## src/rtl/vec_inst_dispatcher.sv

```systemverilog
// Vector instruction dispatcher: queues scalar-side vector instructions,
// issues them one at a time and returns the completion response.
`ifndef XLEN
`define XLEN 32
`endif

module vec_inst_dispatcher #(
  parameter int unsigned DEPTH   = 4,
  parameter int unsigned TIMEOUT = 1024
) (
  input  logic              clk,
  input  logic              reset,
  input  logic              req_valid,
  output logic              req_ready,
  input  logic [`XLEN-1:0]  req_instruction,
  input  logic [`XLEN-1:0]  req_rs1_data,
  input  logic [`XLEN-1:0]  req_rs2_data,
  output logic              inst_valid,
  output logic [`XLEN-1:0]  instruction,
  output logic [`XLEN-1:0]  rs1_data,
  output logic [`XLEN-1:0]  rs2_data,
  input  logic              vec_pro_ready,
  input  logic              vec_pro_ack,
  input  logic              is_vec,
  input  logic              error,
  input  logic [`XLEN-1:0]  csr_out,
  output logic              scalar_pro_ready,
  output logic              rsp_valid,
  input  logic              rsp_ready,
  output logic [`XLEN-1:0]  rsp_csr_out,
  output logic              rsp_error,
  output logic              rsp_illegal,
  output logic              rsp_timeout
);

  localparam int unsigned XL = `XLEN;
  localparam int unsigned AW = $clog2(DEPTH);
  localparam int unsigned TW = $clog2(TIMEOUT) + 1;

  localparam logic [AW:0]   FULL  = (AW+1)'(DEPTH);
  localparam logic [AW:0]   CONE  = (AW+1)'(1);
  localparam logic [AW-1:0] PONE  = AW'(1);
  localparam logic [TW-1:0] TONE  = TW'(1);
  localparam logic [TW-1:0] TLAST = TW'(TIMEOUT - 1);

  localparam logic [1:0] IDLE     = 2'd0;
  localparam logic [1:0] ISSUE    = 2'd1;
  localparam logic [1:0] WAIT_ACK = 2'd2;
  localparam logic [1:0] RESP     = 2'd3;

  logic [1:0]      state_q, state_d;
  logic [AW-1:0]   wptr_q, rptr_q;
  logic [AW:0]     cnt_q, cnt_d;
  logic [TW-1:0]   tmr_q, tmr_d;
  logic [3*XL-1:0] mem_q [DEPTH];
  logic [3*XL-1:0] head;
  logic [XL-1:0]   csr_q, csr_d;
  logic            err_q, err_d;
  logic            ill_q, ill_d;
  logic            to_q, to_d;
  logic            push, pop;
  logic            in_idle, in_issue, in_wait, in_resp;

  assign in_idle  = state_q == IDLE;
  assign in_issue = state_q == ISSUE;
  assign in_wait  = state_q == WAIT_ACK;
  assign in_resp  = state_q == RESP;

  // Gated by reset so no push can be offered while the block is cleared
  assign req_ready = ~reset & (cnt_q != FULL);
  assign push      = req_valid & req_ready;
  assign pop       = in_issue & vec_pro_ready;
  assign head      = mem_q[rptr_q];

  assign inst_valid = in_issue;
  assign {instruction, rs1_data, rs2_data} = in_issue ? head : '0;

  assign scalar_pro_ready = in_wait;
  assign rsp_valid        = in_resp;
  assign rsp_csr_out      = in_resp ? csr_q : '0;
  assign rsp_error        = in_resp & err_q;
  assign rsp_illegal      = in_resp & ill_q;
  assign rsp_timeout      = in_resp & to_q;

  always_comb begin
    cnt_d = cnt_q;
    unique case ({push, pop})
      2'b10:   cnt_d = cnt_q + CONE;
      2'b01:   cnt_d = cnt_q - CONE;
      default: cnt_d = cnt_q;
    endcase
  end

  always_comb begin
    state_d = state_q;
    tmr_d   = tmr_q;
    csr_d   = csr_q;
    err_d   = err_q;
    ill_d   = ill_q;
    to_d    = to_q;
    unique case (1'b1)
      in_idle: begin
        if (cnt_q != '0) state_d = ISSUE;
      end
      in_issue: begin
        if (vec_pro_ready) begin
          state_d = WAIT_ACK;
          tmr_d   = '0;
        end
      end
      in_wait: begin
        tmr_d = tmr_q + TONE;
        // An ack landing on the last timer cycle still wins
        if (vec_pro_ack) begin
          state_d = RESP;
          csr_d   = csr_out;
          err_d   = error;
          ill_d   = ~is_vec;
          to_d    = 1'b0;
        end else if (tmr_q == TLAST) begin
          state_d = RESP;
          csr_d   = '0;
          err_d   = 1'b0;
          ill_d   = 1'b0;
          to_d    = 1'b1;
        end
      end
      in_resp: begin
        if (rsp_ready) state_d = (cnt_d != '0) ? ISSUE : IDLE;
      end
      default: state_d = IDLE;
    endcase
  end

  always_ff @(posedge clk) begin
    if (reset) begin
      state_q <= IDLE;
      wptr_q  <= '0;
      rptr_q  <= '0;
      cnt_q   <= '0;
      tmr_q   <= '0;
      csr_q   <= '0;
      err_q   <= 1'b0;
      ill_q   <= 1'b0;
      to_q    <= 1'b0;
    end else begin
      state_q <= state_d;
      cnt_q   <= cnt_d;
      tmr_q   <= tmr_d;
      csr_q   <= csr_d;
      err_q   <= err_d;
      ill_q   <= ill_d;
      to_q    <= to_d;
      if (push) wptr_q <= wptr_q + PONE;
      if (pop)  rptr_q <= rptr_q + PONE;
    end
  end

  always_ff @(posedge clk) begin
    if (push) mem_q[wptr_q] <= {req_instruction, req_rs1_data, req_rs2_data};
  end

endmodule

```

## config.mk

```make
export PLATFORM = asap7
export DESIGN_NAME = vec_inst_dispatcher
export DESIGN_NICKNAME = d
export VERILOG_FILES = /design/src/rtl/vec_inst_dispatcher.sv
export SDC_FILE = /design/constraint.sdc
export NUM_CORES = 1
export LEC_CHECK = 0
export ABC_AREA = 1
export BUFFER_PORTS_ARGS = -buffer_cell BUFx2_ASAP7_75t_R
export CORE_MARGIN = 1
export CORE_UTILIZATION = 23
export CORNER = WC
export DETAILED_ROUTE_END_ITERATION = 10
export PLACE_DENSITY = 0.44
export REMOVE_ABC_BUFFERS = 1
export SLEW_MARGIN = 20
export SYNTH_ARGS = -nofsm -noshare
export SYNTH_HDL_FRONTEND = slang
export SYNTH_SLANG_ARGS = --single-unit
```

## constraint.sdc

```tcl
# times in ps, capacitances in fF
create_clock -name clk -period 560 [get_ports clk]
set_input_delay 84 -clock clk [delete_from_list [all_inputs] [get_ports clk]]
set_output_delay 84 -clock clk [all_outputs]
set_load 2 [all_outputs]
```

Yosys cells after proc, flatten, opt, wreduce, memory -nomap -nowiden
Memories as Yosys holds them, arrays and structs flattened. A register that Yosys moved wholly into a read port is not among the register bits. Cells that the tools add are included.

Bitwise gates (word level): 8. Reduce and logical (&&, ||, !) cells: 8. Eq/ne operators: 11. $add $sub $neg: 5. Multiplexer cells: 23.

Operators by type and width (number): $mux 32 (3); $mux 96 (1); $pmux 11 s2 (1); $mux 2 (7); $add 11x1->11 const B (1); $eq 11x10->1 const B (1); $mux 11 (1); $mux 1 (8); $pmux 2 s4 (1); $and 1x1->1 (6); $eq 2x2->1 const B (3); $pmux 3 s2 (1); $reduce_bool 3->1 (2); $add 2x1->2 const B (2); $eq 2x1->1 const B (2); $ne 2x2->1 const B (2); $reduce_and 2->1 (2); $reduce_and 4->1 (1); $reduce_bool 2->1 (2); $add 3x1->3 const B (1); $ne 3x2->1 const B (1); $ne 3x3->1 const B (1); $sub 3x1->3 const B (1); $logic_not 2->1 (1); 2 further kinds (3).

Logic and storage cells: 65. RAM bits: 384. Memories kept: 1. Input bits: 136. Register bits: 55.

Memories: mem_q (words 4, bits a word 96, read ports 1, clocked after memory_dff 1, write ports 1, RTL line 55) `logic [3*XL-1:0] mem_q [DEPTH];`.

Depth between registers and ports, before layout
Word-level depth: 9. Mapped depth: 11.

Worst setup path before layout
OpenSTA, ideal clock, no wires.

Path type: reg-to-reg. Start point: reg tmr_q[0]. End point: reg csr_q[25]. Library setup time: 29.9 ps. Data required time: 530.1 ps. Slack: 108.7 ps. Path buffers: 1. Arrival: 421.4 ps. Stages on the path, launching flop included: 10. Cells stage by stage: DFFHQNx1 NOR2x2 AND3x2 NAND3x2 NOR2x2 AND2x2 AOI21x1 BUFx6f OAI21x1 AOI21x1.

Cells in the longest elaborated chain, start to end: 3.

Ends and longest elaborated chain: start, declared (RTL line 54) `logic [TW-1:0] tmr_q, tmr_d;`; start signal, assigned (RTL line 149) `tmr_q <= tmr_d;`; $eq 11x10->1 (RTL line 120) `end else if (tmr_q == TLAST) begin`; $reduce_bool 2->1 (no source line); $reduce_and 2->1 (no source line); end signal, assigned (RTL line 150) `csr_q <= csr_d;`; end, declared (RTL line 57) `logic [XL-1:0] csr_q, csr_d;`.

Every way passes these cells. A chain may end at the register's enable or synchronous reset.

==> run_results.csv <==
group,metric,value,unit
floorplanning,fp.dieW,37.5,um
timing,hold_viol_final,0,
worst_setup_path,start_kind,"flip-flop",
timing,final.setup.worst_slack,-38.3,ps
pwr,p_leak,4640,nW
synth,synth_area,289,um^2
routing,m3_length,3.54,mm
floorplanning,fp.dieH,37.5,um
finish,fillerInstances,5537,
worst_setup_path,worstPathRequired,476,ps
floorplanning,std_cell_rows,131,
routing,wirelength,7.55,mm
timing,rsz0062_at_grt,"yes",
routing,firstDrtPassIters,4,
worst_setup_path,crit_path_max_fanout,45,
synth,syn_area_per_cell,0.131,um^2
clocking,clockBufferDepth,3,
global_routing,grt_max_degree,60,
finish,synthToLayoutAreaGrowth,21.5,%
synth,async_reset_ff_share,0,%
clocking,tritoncts,"done",
finish,antenna_cells,0,
global_routing,grt_pass1_wl,11.0,mm
worst_setup_path,r2r-start,"cnt_q[0]$_SDFF_PP0_",
routing,drc,0,
clocking,cts_buffers,29,
floorplanning,dieArea,1400,um^2
worst_setup_path,path_class,"reg2out",
worst_hold_path,hold_class,"in2reg",
finish,fin_nets,2832,
timing,tns,-2673,ps
clocking,clk-insertion-delay-late,146,ps
pwr,power.density,8230,nW/um^2
floorplanning,coreArea,1250,um^2
placed_design,gp_congestion,0.531,
timing,period_minus_slack,598,ps
timing,worstMarginPinSlew,247,ps
global_routing,grt.total_usage,6.09,%
synth,ys_ff_latch,441,
clocking,root_buffer,"BUFx8",
synth,syn_inst,2212,
timing,drv_slew,0,
status,outcome,"finished, violations left",
routing,vias,20900,
routing,ant_nets,0,
synth,yosysWarningCount,1,
timing,fin_crit_sh,107,%
worst_setup_path,cpPeakStageDelay,132,ps
worst_setup_path,cp-end-kind,"output port",
synth,synth_cell_types,32,
worst_setup_path,cp_slowest_cell,"DFFHQNx3",
worst_setup_path,crit_top_cell,"AO21x1",
pwr,peakVddDrop,2.07,mV
global_routing,first_global_vias,19800,
clocking,cts.sinks,441,
timing,max_freq,1.67,GHz
clocking,cts.clk_slew.worst_paths,22,ps
floorplanning,start_util,23.1,%
job,cap_viol_max_count,0,
global_routing,grt_remaining_overflow,0,
timing,setup_viol,96,
placed_design,hpwl,4.76,mm
routing,drt_iter0_drc,413,
worst_setup_path,worst_ep_arrival_time,514,ps
routing,wl_per_cell,2.48,um
pwr,p_total,2.89,mW
timing,slew_headroom,22.8,%
worst_setup_path,crit_buf_inv,2,
routing,post_drt_via_cell_ratio,6.86,
worst_hold_path,min_from,"reset",
floorplanning,pin_count,271,
clocking,htreeDepth,1,
synth,ys_seq_area_share,44.4,%
placed_design,port_buffers,270,
worst_setup_path,crit_family,"flip-flops",
worst_setup_path,path_cells,"BUFx12f, AO21x1, AO21x1, AOI21x1, BUFx2",
status,violations,"setup timing",
synth,yosys_most_used_dff,"DFFHQNx1",
timing,clock-skew-final,15.1,ps
routing,wl_m4,465,um
finish,layout-drive-gt1-share,27.8,%
routing,wl_m2,3.31,mm
[cell families after synthesis]
logic type             Yosys count  synth area share, %
AO/OA/AOI/OAI                  965                 31.2
flip-flops                     441                 44.4
AND/OR/NAND/NOR                528                 16.4
XOR/XNOR                         1               0.0554
buffers and inverters          277                 7.91
[cell usage after synthesis (8+ instances only)]
master / n / area [um^2]
AND2x2: 40 / 3.50
AND3x1: 8 / 0.700
AO21x1: 773 / 67.6
AOI21x1: 141 / 16.4
BUFx12f: 17 / 4.46
BUFx2: 113 / 8.24
BUFx3: 28 / 2.45
BUFx6f: 23 / 3.35
DFFHQNx1: 441 / 129
INVx1: 91 / 3.98
NAND2x1: 20 / 1.75
NOR2x1: 400 / 35.0
OAI21x1: 38 / 4.43
OR3x1: 41 / 3.59
[tightest hold or removal path, stage by stage]
cell and delay (ps):
BUFx2 19, BUFx3 32, AOI21x1 15, OA21x2 25
[timing repair]
| action | in CTS | in global routing |
|---|---|---|
| gates resized for setup | 136 | 110 |
| pin swaps | 6 | 50 |
| setup endpoints to repair | 131 | 107 |
| gates cloned | 9 | 16 |
| endpoints found under the hold margin | 426 | 10 |
| setup buffers | 6 | 9 |
| hold buffers | 234 | 3 |
[layout by cell type (no fill, tap or decap), drive strengths merged, types with 2 or more instances in the layout]
cell	n
BUF	677
OA211	2
NOR2	406
NOR3	3
NAND3	3
AOI21	141
AO32	4
OR3	42
AO21	773
INV	102
DFFHQN	441
OA21	3
AND2	40
NAND2	22
AOI221	3
AND3	11
OAI21	38
[power by group]
group	total (mW)	leakage [nW]	switching, mW	internal [mW]
Sequential	1.29	1370	0.148	1.14
Clock	0.615	255	0.275	0.340
Combinational	0.989	3010	0.450	0.537
Total	2.89	4640	0.873	2.02
[sequential cells by signal, indices dropped and copies added (netlist names), named ones only]
name	flops
mem_q	384
csr_q	32
tmr_q	11
cnt_q	3
rptr_q	2
state_q	2
wptr_q	2
err_q	1
ill_q	1
to_q	1
[through the flow]
| stage | hold WS, ps | util (%) | area, um^2 | setup WS [ps] | std cells |
|---|---|---|---|---|---|
| detailed placement | 81.6 | 24.7 | 309 | 42.1 | 2716 |
| finish | 10.5 | 28.1 | 351 | -38.3 | 3043 |
| global placement | 81.3 | 24.7 | 309 | 45.7 | 2716 |
| CTS | 0.00801 | 27.5 | 345 | -44.0 | 3015 |
| floorplan | 75.3 | - | 271 | -1533 | 2029 |
| global route | 0.547 | 28.1 | 351 | -61.0 | 3043 |
[cell type report]
type,instances,area (um^2),share of cell area (%)
Multi-Input combinational cell,1494,138,39.2
Sequential cell,441,129,36.6
Timing Repair Buffer,635,58.6,16.7
Clock buffer,42,11.3,3.21
Tap cell,328,9.56,2.72
Inverter,94,4.42,1.26
Clock inverter,8,0.948,0.270
Timing Repair inverter,1,0.117,0.0332
[path summary, 6_finish.rpt]
| check | slack (ps) | depth (start not counted) | end |
|---|---|---|---|
| worst min register to register | 81 | 1 | to_q$_SDFFE_PP0P_ |
| worst min-delay path | 11 | 4 | tmr_q[0]$_SDFFE_PP0P_ |
| worst max-delay path | -38 | 5 | rs2_data[15] |
| worst max register to register | 33 | 7 | mem_q[3][77]$_DFFE_PP_ |
[routing by layer]
metal	track usage [%]	up-vias	part of all wire, %
M3	12.2	868	47
M6	0	0	0
M2	14.8	11400	44
M4	1.31	220	6.2
M7	0	-	0
M5	1.34	0	3.2
M1	-	8386	-
Note: power is estimated with default switching activity, not from simulation.
